===== src/rtl/mac_pkg.sv =====
// Shared types and widths for the MAC operand loader.
package mac_pkg;

  localparam int unsigned MAC_WIDTH  = 8;
  localparam int unsigned PAIR_CNT_W = 8;

  // Loader FSM states, fixed 2-bit encoding.
  typedef enum logic [1:0] {
    LOAD_A  = 2'd0,
    LOAD_B  = 2'd1,
    PRESENT = 2'd2
  } state_t;

endpackage


===== src/rtl/mac_sync_edge.sv =====
// Multi-flop synchroniser followed by a rising-edge detector.
// The detector keeps tracking its input regardless of any enable, so a
// level that is already high never produces a late event.
module mac_sync_edge #(
  parameter int unsigned SYNC_STAGES = 2
) (
  input  logic clk,
  input  logic rst_n,
  input  logic async_in,
  output logic pulse
);

  logic [SYNC_STAGES-1:0] chain;
  logic                   prev;

  // Shift the asynchronous level into the clock domain and remember the last synced value.
  always_ff @(posedge clk or negedge rst_n) begin
    if (!rst_n) begin
      chain <= '0;
      prev  <= 1'b0;
    end else begin
      chain <= {chain[SYNC_STAGES-2:0], async_in};
      prev  <= chain[SYNC_STAGES-1];
    end
  end

  assign pulse = chain[SYNC_STAGES-1] & ~prev;

endmodule


===== src/rtl/mac_operand_loader.sv =====
// Collects strobed operand bytes into an A/B pair and offers it to the MAC
// over valid/ready; also generates the accumulator clear pulse and status.
module mac_operand_loader
  import mac_pkg::*;
#(
  parameter int unsigned WIDTH       = MAC_WIDTH,
  parameter int unsigned SYNC_STAGES = 2
) (
  input  logic                  clk,
  input  logic                  rst_n,
  input  logic                  ena,
  input  logic [WIDTH-1:0]      data_in,
  input  logic                  strobe_async,
  input  logic                  clear_async,
  output logic [WIDTH-1:0]      op_a,
  output logic [WIDTH-1:0]      op_b,
  output logic                  op_valid,
  input  logic                  op_ready,
  output logic                  acc_clear,
  output logic                  busy,
  output logic                  overrun,
  output logic [PAIR_CNT_W-1:0] pair_count
);

  state_t state;
  logic   strobe_ev;
  logic   clear_ev;
  logic   handshake;

  mac_sync_edge #(.SYNC_STAGES(SYNC_STAGES)) u_strobe_sync (
    .clk      (clk),
    .rst_n    (rst_n),
    .async_in (strobe_async),
    .pulse    (strobe_ev)
  );

  mac_sync_edge #(.SYNC_STAGES(SYNC_STAGES)) u_clear_sync (
    .clk      (clk),
    .rst_n    (rst_n),
    .async_in (clear_async),
    .pulse    (clear_ev)
  );

  assign handshake = op_valid & op_ready;
  assign busy      = (state != LOAD_A);

  // Loader FSM and operand/status registers; clear has priority over strobe and handshake.
  always_ff @(posedge clk or negedge rst_n) begin
    if (!rst_n) begin
      state      <= LOAD_A;
      op_a       <= '0;
      op_b       <= '0;
      op_valid   <= 1'b0;
      acc_clear  <= 1'b0;
      overrun    <= 1'b0;
      pair_count <= '0;
    end else begin
      // acc_clear stays a single-cycle pulse even when ena drops right after a clear.
      acc_clear <= ena & clear_ev;
      if (ena) begin
        if (clear_ev) begin
          state      <= LOAD_A;
          op_valid   <= 1'b0;
          overrun    <= 1'b0;
          pair_count <= '0;
        end else begin
          unique case (state)
            LOAD_A: begin
              if (strobe_ev) begin
                op_a  <= data_in;
                state <= LOAD_B;
              end
            end
            LOAD_B: begin
              if (strobe_ev) begin
                op_b     <= data_in;
                op_valid <= 1'b1;
                state    <= PRESENT;
              end
            end
            PRESENT: begin
              if (handshake) begin
                pair_count <= pair_count + 1'b1;
                op_valid   <= 1'b0;
                if (strobe_ev) begin
                  op_a  <= data_in;
                  state <= LOAD_B;
                end else begin
                  state <= LOAD_A;
                end
              end else if (strobe_ev) begin
                overrun <= 1'b1;
              end
            end
            default: state <= LOAD_A;
          endcase
        end
      end
    end
  end

endmodule


===== config.mk =====
export PLATFORM = ihp-sg13g2
export DESIGN_NAME = mac_operand_loader
export DESIGN_NICKNAME = d
export VERILOG_FILES = /design/src/rtl/mac_pkg.sv /design/src/rtl/mac_sync_edge.sv /design/src/rtl/mac_operand_loader.sv
export SDC_FILE = /design/constraint.sdc
export NUM_CORES = 1
export LEC_CHECK = 0
export ABC_AREA = 1
export BUFFER_PORTS_ARGS = -buffer_cell sg13g2_buf_2
export CORE_MARGIN = 24
export CORE_UTILIZATION = 56
export CTS_CLUSTER_DIAMETER = 100
export CTS_CLUSTER_SIZE = 4
export DETAILED_ROUTE_END_ITERATION = 10
export HOLD_SLACK_MARGIN = 0.06
export MAX_ROUTING_LAYER = Metal4
export PLACE_DENSITY = 0.93
export SETUP_SLACK_MARGIN = 0.5
export SLEW_MARGIN = 20
export SYNTH_ARGS = -nofsm -noshare
export SYNTH_HDL_FRONTEND = slang
export SYNTH_SLANG_ARGS = --single-unit

===== constraint.sdc =====
create_clock -name clk -period 2.55 [get_ports clk]
set_input_delay 0.1275 -clock clk [delete_from_list [all_inputs] [get_ports clk]]
set_output_delay 0.1275 -clock clk [all_outputs]
set_load 0.1 [all_outputs]

==> results of run 1 <==
[cells by family after synthesis]
kind of cell / share of synthesized area (%)
AOI/OAI and AO/OA: 8.96
buffers and inverters: 6.39
DFF: 62.3
and+or+nand+nor: 22.3
[routing by layer]
layer / share of wire [%] / track usage (%) / routed length, µm / up-vias
Metal1: - / - / - / 645
Metal3: 44 / 8.69 / 2370 / 14
Metal5: 0 / - / 0 / -
Metal4: 1.9 / 0.101 / 101 / 0
Metal2: 54 / 13.9 / 2860 / 556
[path summary, 6_finish.rpt]
check                                  startpoint                      to  slack (ns)  cells after the start
max                                      state[0]                 op_a[1]        1.50                      8
min                                         rst_n                 op_b[7]        0.10                      1
max reg2reg                              state[0]                 op_a[1]        1.50                      8
min reg2reg                u_strobe_sync.chain[0]  u_strobe_sync.chain[1]        0.20                      0
max in group asynchronous                   rst_n           pair_count[0]        1.77                      4
min in group clk                       data_in[3]                 op_b[3]        0.11                      3
[metrics by stage]
stage	util, %	hold slack, ns
6_report	74.2	0.101
5_1_grt	74.2	0.0815
4_1_cts	74.2	0.0934
3_5_place_dp	70.0	0.184
3_3_place_gp	70.0	0.185
2_1_floorplan	-	0.160
[sequential cells by signal (all words and copies together), names as in the netlist]
name,count
op_b,8
overrun,1
u_strobe_sync.prev,1
u_strobe_sync.chain,2
u_clear_sync.prev,1
acc_clear,1
pair_count,8
state,2
op_a,8
u_clear_sync.chain,2
op_valid,1
[area by class of cell]
type	count	area [µm²]	area share, %
Multi-Input combinational cell	95	862	25.8
Timing Repair Buffer	52	470	14.1
Inverter	23	138	4.13
Clock inverter	5	27.2	0.814
Sequential cell	35	1710	51.3
Clock buffer	9	131	3.91
[cell usage in the layout, fill, tap and decap left out, drive strengths merged]
cell	instances
buf	59
nand2	37
dfrbpq	35
inv	28
o21ai	21
nor2	12
nand3	8
nor3	5
a21oi	5
nor2b	3
dlygate4sd3	2
nand3b	1
nand2b	1
a22oi	1
nand4	1
[critical path, cell delays in order (launching register included)]
cell,delay [ns]
dfrbpq_1,0.22
inv_2,0.07
nand2_2,0.07
nor2_2,0.12
nor3_2,0.06
nand2_2,0.05
buf_1,0.16
nand2_1,0.10
o21ai_1,0.06
[power breakdown]
group	internal, mW	total [mW]	switching [mW]
Combinational	0.136	0.746	0.610
Clock	0.135	0.260	0.125
Sequential	0.937	0.994	0.0577
Total	1.21	2.00	0.792
[what timing repair did]
item / CTS / global route
hold buffers: 2 / 0
endpoints found under the hold margin: 2 / 0
setup buffers: 0 / 0
==> results by group, run 1 <==
Status
  • Outcome: completed

Synth
  • Mapped Avg Cell Area: around 18 µm²
  • Seq/Total Area, Yosys: roughly 62%
  • Synth warn: 1
  • Most common cell in the synthesized netlist: dfrbpq_1
  • Syn_nets: 169
  • Synth top cells by count: dfrbpq_1 (35), nand2_1 (31), o21ai_1 (21), inv_1 (20), nand3_1 (8)
  • Library cells used by synthesis: 19
  • Synth Cell Area: ~2800 µm²
  • Post-synth top area share: around 62%
  • Synthesis-stage register bit count: 35
  • Dominant cell type by area after synthesis: dfrbpq_1
  • Mapped Cells: between 150 and 200
  • Main synth FF type: dfrbpq_1
  • Synth top area cells: dfrbpq_1 (62%), nand2_1 (8.2%), o21ai_1 (6.9%)

Clock network
  • Skew-Pair Late Insertion Delay: around 0.21 ns
  • Resized cells post-CTS: 0
  • Max Root-Sink Buffers: 2
  • Num CTS Buffers: 9
  • Root Driver: buf_4
  • # H-tree levels: 3
  • CTS tree: built
  • Total clock sinks: 35
  • Clock slew at reported path FFs: about 0.040 ns

Global route
  • Total gr overflow: 0
  • Number of global-route vias before repair: around 1.3k
  • GRT Total Usage: 7.68%
  • Largest net degree at the start of global routing: 9
  • First-pass GRT wire length: 8.42 mm
  • Initial antenna violation count: 0

Place
  • GPL Wtd Cong: between 0.6 and 0.7
  • Inst Count DP: roughly 200
  • Pre-CTS setup slack: around 1.5 ns
  • Area after DPL: between 3000 and 4000 µm²
  • Final HPWL DP: between 4 and 5 mm
  • PortBufs: between 40 and 50

STA
  • Final Skew: roughly 0.0044 ns
  • Fin worst setup slack: between 1.5 and 2 ns
  • Max-fanout violation count: 0
  • Crit path time final: about 1.0 ns
  • Final setup fails: 0
  • Max-Slew Margin vs Limit: 91.0%
  • Unrepaired setup endpoints after global routing: false
  • Part of the cycle the worst path needs: between 40 and 50%
  • Slew Viols, Final: 0
  • Fmax: 956 MHz
  • Slew @ Worst Pin: ~0.23 ns
  • Total negative slack: 0 ns
  • Final Hold Viols: 0

Pwr
  • Leakage: 94.0 nW
  • Pwr Density: 599 nW/µm²
  • Peak supply drop: 5.24 mV
  • Power, Total: between 2 and 2.5 mW

Min path
  • Min-Delay Path Class: primary input to asynchronous set/reset pin

Drt
  • Via count: between 1k and 1.5k
  • Detailed Route Iter0 Violations: 65
  • Post-route DRC: 0
  • Avg WL per Cell: 24.4 µm
  • First-pass iteration count of the detailed router: 4
  • Total wire length: about 5.3 mm
  • ANT nets after route: 0
  • Vias per inst: ~5.5

Setup path
  • Crit. End Element: flop
  • Largest fanout on the critical path: 8
  • Critical Path RT: between 2 and 3 ns
  • Startpoint Class: flop
  • Crit Path Category: flop to flop
  • Worst EP arrival: between 1 and 1.5 ns

Final layout
  • Area Growth Syn to Fin: 21.4%
  • Diode count: 0
  • Finished Cell Area: approximately 3300 µm²
  • Fill cells: slightly above 200
  • Share of post-route cells with drive strength above 1: around a third
  • Final Net Count: 230
  • Non-Filler Instances: about 220

Floorplanning
  • Core Area: ~4500 µm²
  • Cell Rows: 17
  • I/O pins: 42
  • Die area: about 14000 µm²
  • Tapcell count: 0
  • DIE WIDTH: 118 µm
  • Die height: 118 µm
  • Initial Util: about three fifths

Run
  • Number of max-cap violations: 0
No activity file was read; power rests on OpenSTA's default activity.
==> inputs of run 2 (changes only) <==
--- a/config.mk
+++ b/config.mk
@@ -5,16 +5,16 @@
 export SDC_FILE = /design/constraint.sdc
 export NUM_CORES = 1
 export LEC_CHECK = 0
-export ABC_AREA = 1
+export ABC_AREA = 0
 export BUFFER_PORTS_ARGS = -buffer_cell sg13g2_buf_2
 export CORE_MARGIN = 24
-export CORE_UTILIZATION = 56
+export CORE_UTILIZATION = 52
 export CTS_CLUSTER_DIAMETER = 100
 export CTS_CLUSTER_SIZE = 4
 export DETAILED_ROUTE_END_ITERATION = 10
 export HOLD_SLACK_MARGIN = 0.06
 export MAX_ROUTING_LAYER = Metal4
-export PLACE_DENSITY = 0.93
+export PLACE_DENSITY = 0.87
 export SETUP_SLACK_MARGIN = 0.5
 export SLEW_MARGIN = 20
 export SYNTH_ARGS = -nofsm -noshare
==> constraint.sdc (replaced) <==
create_clock -name clk -period 1 [get_ports clk]
set_input_delay 0.05 -clock clk [delete_from_list [all_inputs] [get_ports clk]]
set_output_delay 0.05 -clock clk [all_outputs]
set_load 0.1 [all_outputs]
==> run 2 against run 1 <==
The flow now stops in clock tree synthesis (4_1_cts). Synthesized area fell by 0.86%. Synthesized cell count fell by 19%.
==> results by group, run 2 <==
Place
  • GPL Wtd Cong: 0.618 (-3.2%)
  • PortBufs: 41 (unchanged)
  • Final HPWL DP: 4.45 mm (+3.3%)
  • Inst Count DP: 178 (-12%)

Floorplanning
  • Initial Util: 55.7% (-5.4 points)
  • Cell Rows: 18 (+1)
  • Die height: 120 µm (+2.0%)
  • I/O pins: 42 (unchanged)
  • DIE WIDTH: 120 µm (+2.0%)

Synth
  • Synth warn: 1 (unchanged)
  • Synthesis-stage register bit count: 35 (unchanged)
  • Synth top cells by count: dfrbpq_1 (35), mux2_1 (16), o21ai_1 (10), nand2_1 (9), inv_1 (7)
  • Synth top area cells: dfrbpq_1 (63%), mux2_1 (11%), o21ai_1 (3.3%)
  • Mapped Avg Cell Area: 21.7 µm² (+22%)
  • Seq/Total Area, Yosys: 62.8% (+0.54 points)
  • Post-synth top area share: 62.8% (+0.54 points)
  • Mapped Cells: 126 (-19%)
  • Synth Cell Area: 2730 µm² (-0.86%)
  • Library cells used by synthesis: 22 (+3)
  • Dominant cell type by area after synthesis: dfrbpq_1
  • Syn_nets: 140 (-17%)
  • Most common cell in the synthesized netlist: dfrbpq_1
  • Main synth FF type: dfrbpq_1

Clock network
  • Resized cells post-CTS: 121 (+121)
  • Root Driver: buf_4
  • Num CTS Buffers: 9 (unchanged)
  • Total clock sinks: 35 (unchanged)
  • Setup bufs post-CTS: 44 (+44)
  • # H-tree levels: 3 (unchanged)
  • Max Root-Sink Buffers: 2 (unchanged)
  • Cts hold-fix bufs: 6 (+4)

Status
  • Outcome: did not finish
  • Last stage reached: clock tree synthesis (4_1_cts)
  • Stop err: [ERROR DPL-0038] Utilization greater than 100%, impossible to legalize
==> run 2: changes by cell type after synthesis, moves of 5 or more <==
cell,change
nand2_1,-22
mux2_1,+16
inv_1,-13
o21ai_1,-11
nand3_1,-7
a21o_1,+6
nor3_1,+6
nand4_1,+5
nor2_1,-5
nor3_2,-5
==> run 2: metrics by stage <==
step           util (%)  cell area, µm²  worst slack (ns)  TNS, ns
3_5_place_dp       66.1            3240           -0.0415   -0.157
2_1_floorplan         -            2810           -0.0432   -0.186
3_3_place_gp       66.1            3240            0.0712        0
==> run 2: kinds of logic after synthesis <==
family	count (synthesis)	share of synthesized area (%)
and+or+nand+nor	43	15.4
DFF	35	62.8
AOI/OAI and AO/OA	22	8.11
muxes	16	10.6
buffers and inverters	10	2.99
==> inputs of run 3 (changes only) <==
--- a/config.mk
+++ b/config.mk
@@ -7,15 +7,10 @@
 export LEC_CHECK = 0
 export ABC_AREA = 0
 export BUFFER_PORTS_ARGS = -buffer_cell sg13g2_buf_2
-export CORE_MARGIN = 24
-export CORE_UTILIZATION = 52
-export CTS_CLUSTER_DIAMETER = 100
-export CTS_CLUSTER_SIZE = 4
+export CORE_AREA = 24 24 115 118
 export DETAILED_ROUTE_END_ITERATION = 10
-export HOLD_SLACK_MARGIN = 0.06
-export MAX_ROUTING_LAYER = Metal4
-export PLACE_DENSITY = 0.87
-export SETUP_SLACK_MARGIN = 0.5
+export DIE_AREA = 0 0 139 142
+export PLACE_DENSITY_LB_ADDON = 0.15
 export SLEW_MARGIN = 20
 export SYNTH_ARGS = -nofsm -noshare
 export SYNTH_HDL_FRONTEND = slang
==> run 3 against run 2 <==
The flow now finishes without violations. Synthesized cell count stayed put. Synthesized area did not move.
==> results by group, run 3 <==
Status
  • Outcome: completed

Place
  • Pre-CTS setup slack: 0.0312 ns (+0.0727 ns)
  • Area after DPL: 3200 µm² (-1.1%)
  • GPL Wtd Cong: 0.541 (-12%)
  • PortBufs: 41 (unchanged)
  • Inst Count DP: 179 (+0.56%)
  • Final HPWL DP: 4.16 mm (-6.4%)

Setup path
  • Slowest CP cell: dfrbpq_1
  • Max incr delay on CP: about 0.19 ns
  • Startpoint Class: flop
  • Delay-heaviest family, CP: simple AND/OR/NAND/NOR gates
  • Crit. End Element: flop
  • Worst EP arrival: about 1.1 ns
  • Largest fanout on the critical path: 8
  • WP buf/inv: 1
  • CP Cell Sequence: nor2b_2 > and3_1 > nand2_1 > buf_4 > mux2_1
  • Crit Path Category: flop to flop
  • Critical Path RT: between 1 and 1.5 ns

Pwr
  • Clock share of power: 14.6%
  • Switch Pwr: 1.70 mW
  • Switching share of power: between 30 and 40%
  • Pwr Density: ~1400 nW/µm²
  • Power, Total: approximately 4.7 mW
  • Pint: roughly 3 mW
  • Comb power frac: about a third
  • Leakage: 314 nW
  • Part of the power in registers: between 50% and 60%
  • Peak supply drop: roughly 22 mV

Final layout
  • Most frequent cells in the layout: buf_2 (43), dfrbpq_1 (28), buf_1 (17)
  • Biggest regs: op_a x8, op_b x8, pair_count x8
  • Finished Cell Area: between 3000 and 4000 µm²
  • Commonest non-fill, non-tap cell in the layout: buf_2
  • Layout Utilization: a little over two fifths
  • Final Net Count: between 200 and 250
  • Diode count: 0
  • Share of post-route cells with drive strength above 1: between 30% and 40%
  • Area Growth Syn to Fin: 26.5%
  • Non-Filler Instances: 201

Drt
  • Vias per inst: around 5.7
  • Total wire length: about 5.5 mm
  • Avg WL per Cell: about 27 µm
  • Detailed Route Iter0 Violations: 44
  • Via count: 1143
  • ANT nets after route: 0
  • Post-route DRC: 0
  • First-pass iteration count of the detailed router: 2

Global route
  • Number of global-route vias before repair: approximately 1.2k
  • Largest net degree at the start of global routing: 9
  • GRT Total Usage: between 4 and 5%
  • Total gr overflow: 0
  • Initial antenna violation count: 0
  • First-pass GRT wire length: about 8.4 mm

STA
  • Max-fanout violation count: 0
  • Slew @ Worst Pin: about 0.22 ns
  • Total negative slack: 0 ns
  • Final setup fails: 0
  • Crit path time final: ~0.95 ns
  • Max-Slew Margin vs Limit: approximately nine tenths
  • Fmax: approximately 1100 MHz
  • Slew Viols, Final: 0
  • Final Hold Viols: 0
  • Fin worst setup slack: between 0.05 and 0.06 ns
  • Final Skew: about 0.0055 ns
  • Part of the cycle the worst path needs: a little over nine tenths
  • Min Hold Slack: about 0.024 ns

Synth
  • Seq/Total Area, Yosys: 62.8% (unchanged)
  • Synth warn: 1 (unchanged)
  • Synth Cell Area: 2730 µm² (unchanged)
  • Mapped Cells: 126 (unchanged)
  • Synthesis-stage register bit count: 35 (unchanged)
  • Syn_nets: 140 (unchanged)
  • Dominant cell type by area after synthesis: dfrbpq_1
  • Synth top cells by count: dfrbpq_1 (35), mux2_1 (16), o21ai_1 (10), nand2_1 (9), inv_1 (7)
  • Library cells used by synthesis: 22 (unchanged)
  • Mapped Avg Cell Area: 21.7 µm² (unchanged)
  • Synth top area cells: dfrbpq_1 (63%), mux2_1 (11%), o21ai_1 (3.3%)
  • Main synth FF type: dfrbpq_1
  • Post-synth top area share: 62.8% (unchanged)
  • Most common cell in the synthesized netlist: dfrbpq_1

Clock network
  • # H-tree levels: 3 (unchanged)
  • Total clock sinks: 35 (unchanged)
  • Clock slew at reported path FFs: roughly 0.040 ns
  • Max Root-Sink Buffers: 2 (unchanged)
  • Num CTS Buffers: 9 (unchanged)
  • Skew-Pair Late Insertion Delay: ~0.22 ns
  • Root Driver: buf_4
  • CTS tree: built

Floorplanning
  • Cell Rows: 24 (+6)
  • Tapcell count: 0
  • I/O pins: 42 (unchanged)
  • Die height: 142 µm (+18%)
  • Initial Util: 33.2% (-23 points)
  • Core Area: approximately 8200 µm²
  • Die area: about 20000 µm²
  • DIE WIDTH: 139 µm (+15%)

Run
  • Number of max-cap violations: 0

Min path
  • Min-Delay Path Class: primary input to flop
==> run 3: cell counts after synthesis <==
Identical to the previous run, type by type.
==> run 3: power by group through the flow <==
stage	clock, mW	combinational, mW	sequential [mW]
floorplan	0	0.273	3.43
global placement	0	1.61	2.45
detailed placement	0	1.61	2.45
CTS	0.718	1.62	2.44
global route	0.775	1.67	2.47
finish	0.691	1.61	2.43
==> run 3: repair_timing <==
action / in CTS / in global routing
resized for setup: 0 / 2
hold buffers: 2 / 0
setup buffers: 0 / 4
setup endpoints to repair: 0 / 17
hold endpoints to repair: 2 / 0
==> run 3: layer usage <==
layer	part of all wire (%)	routed length, µm	track usage [%]
Metal4	1.0	57	0
Metal2	52	2840	9.40
Metal5	0	0	0
Metal3	47	2570	6.98
==> run 3: area by class of cell <==
cell class	instances	area, µm²
fill	521	4780
sequential	35	1730
multi-input combinational	81	954
timing repair buffer	62	561
clock buffer	11	145
inverter	7	38.1
clock inverter	5	27.2
==> run 3: cells by family after synthesis <==
logic type,synth area share [%]
simple gates,15.4
flops,62.8
compound gates,8.11
mux,10.6
buf+inv,2.99
==> run 3: worst paths after layout <==
path,from,endpoint,slack [ns],cells after the start
worst max-delay path,u_strobe_sync.chain[1],op_b[3],0.05,5
worst min-delay path,data_in[5],op_a[5],0.02,2
worst max register to register,u_strobe_sync.chain[1],op_b[3],0.05,5
worst min register to register,u_strobe_sync.chain[0],u_strobe_sync.chain[1],0.20,0
max in group asynchronous,rst_n,op_b[1],0.59,3
min in group asynchronous,rst_n,op_a[5],0.03,1
==> inputs of run 4 (changes only) <==
--- a/config.mk
+++ b/config.mk
@@ -6,7 +6,7 @@
 export NUM_CORES = 1
 export LEC_CHECK = 0
 export ABC_AREA = 0
-export BUFFER_PORTS_ARGS = -buffer_cell sg13g2_buf_2
+export BUFFER_PORTS_ARGS = -buffer_cell sg13g2_buf_4
 export CORE_AREA = 24 24 115 118
 export DETAILED_ROUTE_END_ITERATION = 10
 export DIE_AREA = 0 0 139 142
==> run 4 against run 3 <==
Sequential power barely moved. Via count is 3.6% higher. First-iteration DRC count grew 50%. Global-route usage increased by 0.072 points. Total power up 3.8%. Critical path type unchanged.
==> results by group, run 4 (synthesis gave the netlist of run 3 again) <==
Clock network
  • Skew-Pair Late Insertion Delay: 0.22 ns (about the same)
  • Root Driver: buf_4
  • # H-tree levels: 3 (unchanged)
  • Max Root-Sink Buffers: 2 (unchanged)
  • Clock slew at reported path FFs: 0.04 ns (about the same)
  • Num CTS Buffers: 9 (unchanged)
  • Total clock sinks: 35 (unchanged)
  • CTS tree: built

Pwr
  • Switch Pwr: 1.72 mW (+0.94%)
  • Leakage: 305 nW (-2.9%)
  • Part of the power in registers: 49.7% (-1.7 points)
  • Comb power frac: 36.2% (+2.2 points)
  • Switching share of power: 34.9% (-0.99 points)
  • Peak supply drop: 12.0 mV (-45%)
  • Clock share of power: 14.1% (-0.5 points)
  • Pint: 3.20 mW (+5.4%)
  • Pwr Density: 1300 nW/µm² (-4.9%)

STA
  • Fin worst setup slack: 0.0735 ns (+0.0196 ns)
  • Slew Viols, Final: 0 (unchanged)
  • Max-fanout violation count: 0 (unchanged)
  • Final Skew: 0.00434 ns (-0.00117 ns)
  • Final setup fails: 0 (unchanged)
  • Final Hold Viols: 0 (unchanged)
  • Slew @ Worst Pin: 0.232 ns (+0.00722 ns)
  • Fmax: 1080 MHz (+2.1%)
  • Part of the cycle the worst path needs: 92.6% (-2.0 points)
  • Max-Slew Margin vs Limit: 90.8% (-0.29 points)
  • Crit path time final: 0.926 ns (-0.0196 ns)

Global route
  • Number of global-route vias before repair: 1266 (+1.7%)
  • GRT Total Usage: 4.10% (+0.072 points)
  • First-pass GRT wire length: 8.45 mm (+0.25%)
  • Total gr overflow: 0 (unchanged)
  • Initial antenna violation count: 0 (unchanged)
  • Largest net degree at the start of global routing: 9 (unchanged)

Place
  • GPL Wtd Cong: 0.542 (about the same)
  • PortBufs: 41 (unchanged)
  • Final HPWL DP: 4.31 mm (+3.7%)
  • Pre-CTS setup slack: 0.0240 ns (-0.00712 ns)
  • Area after DPL: 3420 µm² (+6.9%)

Setup path
  • Slowest CP cell: dfrbpq_2
  • Worst EP arrival: 1.03 ns (-0.02 ns)
  • Critical Path RT: 1.10 ns (about the same)
  • Crit. End Element: flop
  • Startpoint Class: flop
  • Largest fanout on the critical path: 8 (unchanged)
  • Max incr delay on CP: 0.21 ns (+0.02 ns)
  • CP Cell Sequence: nand2_2 > nand2_1 > nand4_1 > buf_4 > mux2_1
  • Worst r2r path cells: 5 (unchanged)
  • Crit Path Category: flop to flop

Floorplanning
  • Initial Util: 33.2% (unchanged)
  • DIE WIDTH: 139 µm (unchanged)
  • Cell Rows: 24 (unchanged)
  • Core Area: 8230 µm² (unchanged)
  • Tapcell count: 0 (unchanged)
  • Die area: 19700 µm² (unchanged)
  • Die height: 142 µm (unchanged)
  • I/O pins: 42 (unchanged)

Drt
  • Metal3 WL: 2.49 mm (-3.2%)
  • WL Metal4: 171 µm (+200%)
  • First-pass iteration count of the detailed router: 4 (+2)
  • ANT nets after route: 0 (unchanged)
  • Avg WL per Cell: 26.5 µm (-2.7%)
  • Vias per inst: 5.72 (+0.58%)
  • Total wire length: 5.49 mm (+0.24%)
  • Metal2 Routed Length: 2.81 mm (-1.2%)
  • Via count: 1184 (+3.6%)
  • Detailed Route Iter0 Violations: 66 (+50%)
  • Post-route DRC: 0 (unchanged)

Min path
  • Min-Delay Path Class: primary input to flop
  • Hold depth: 2 (unchanged)

Final layout
  • Most frequent cells in the layout: buf_4 (52), dfrbpq_1 (28), buf_1 (18)
  • Layout Utilization: 45.8% (+3.9 points)
  • Area Growth Syn to Fin: 38.2%
  • Share of post-route cells with drive strength above 1: 33.8% (-1.0 points)
  • Commonest non-fill, non-tap cell in the layout: buf_4
  • Biggest regs: op_a x8, op_b x8, pair_count x8
  • Diode count: 0 (unchanged)
  • Final Net Count: 216 (+2.9%)
  • Finished Cell Area: 3770 µm² (+9.2%)

Status
  • Outcome: completed

Run
  • Number of max-cap violations: 0 (unchanged)
-- run 4: per-stage QoR --
step / power, mW / std cells / TNS (ns) / hold WS, ns
2_1_floorplan: 3.70 / 126 / -0.0942 / 0.0822
3_3_place_gp: 4.21 / 179 / 0 / 0.142
3_5_place_dp: 4.23 / 179 / 0 / 0.143
4_1_cts: 4.94 / 197 / 0 / 0.00686
5_1_grt: 5.10 / 207 / -0.00377 / 0.000109
6_report: 4.91 / 207 / 0 / 0.0239
-- run 4: path summary, 6_finish.rpt --
check	start	to	slack (ns)
max reg2reg	op_valid	op_a[0]	0.07
max	op_valid	op_a[0]	0.07
min reg2reg	u_strobe_sync.chain[0]	u_strobe_sync.chain[1]	0.19
max in group asynchronous	rst_n	op_a[1]	0.65
min in group asynchronous	rst_n	op_a[5]	0.03
min	data_in[3]	op_a[3]	0.02
-- run 4: layout make-up --
| class | count | area (µm²) |
|---|---|---|
| clock buffer | 11 | 145 |
| clock inverter | 5 | 27.2 |
| fill | 493 | 4460 |
| inverter | 7 | 38.1 |
| multi-input combinational | 81 | 953 |
| sequential | 35 | 1730 |
| timing repair buffer | 68 | 880 |
-- run 4: power groups by stage --
stage / Sequential [mW] / Combinational, mW / Clock [mW]
after CTS: 2.45 / 1.77 / 0.723
after floorplan: 3.43 / 0.273 / 0
final: 2.44 / 1.78 / 0.693
after global routing: 2.48 / 1.83 / 0.788
after detailed placement: 2.47 / 1.76 / 0
after global placement: 2.46 / 1.75 / 0
-- run 4: worst max-delay path, delay by kind of cell, from the launching register on --
family        cells  cell delay, ns
buf+inv           1            0.15
flops             1            0.21
mux               1            0.14
simple gates      3            0.31
-- run 4: layer usage --
metal | GRT usage (%) | up-vias | part of all wire, %
Metal2 | 10.1 | 524 | 51
Metal5 | 0 | - | 0.29
Metal3 | 6.64 | 23 | 45
Metal4 | 0.0956 | 2 | 3.1
Metal1 | - | 635 | -
-- run 4: repair_timing --
action,CTS,global route
hold buffers,2,6
hold endpoints to repair,2,8
endpoints found under the setup margin,0,19
gates resized for setup,0,3
setup buffers,0,4
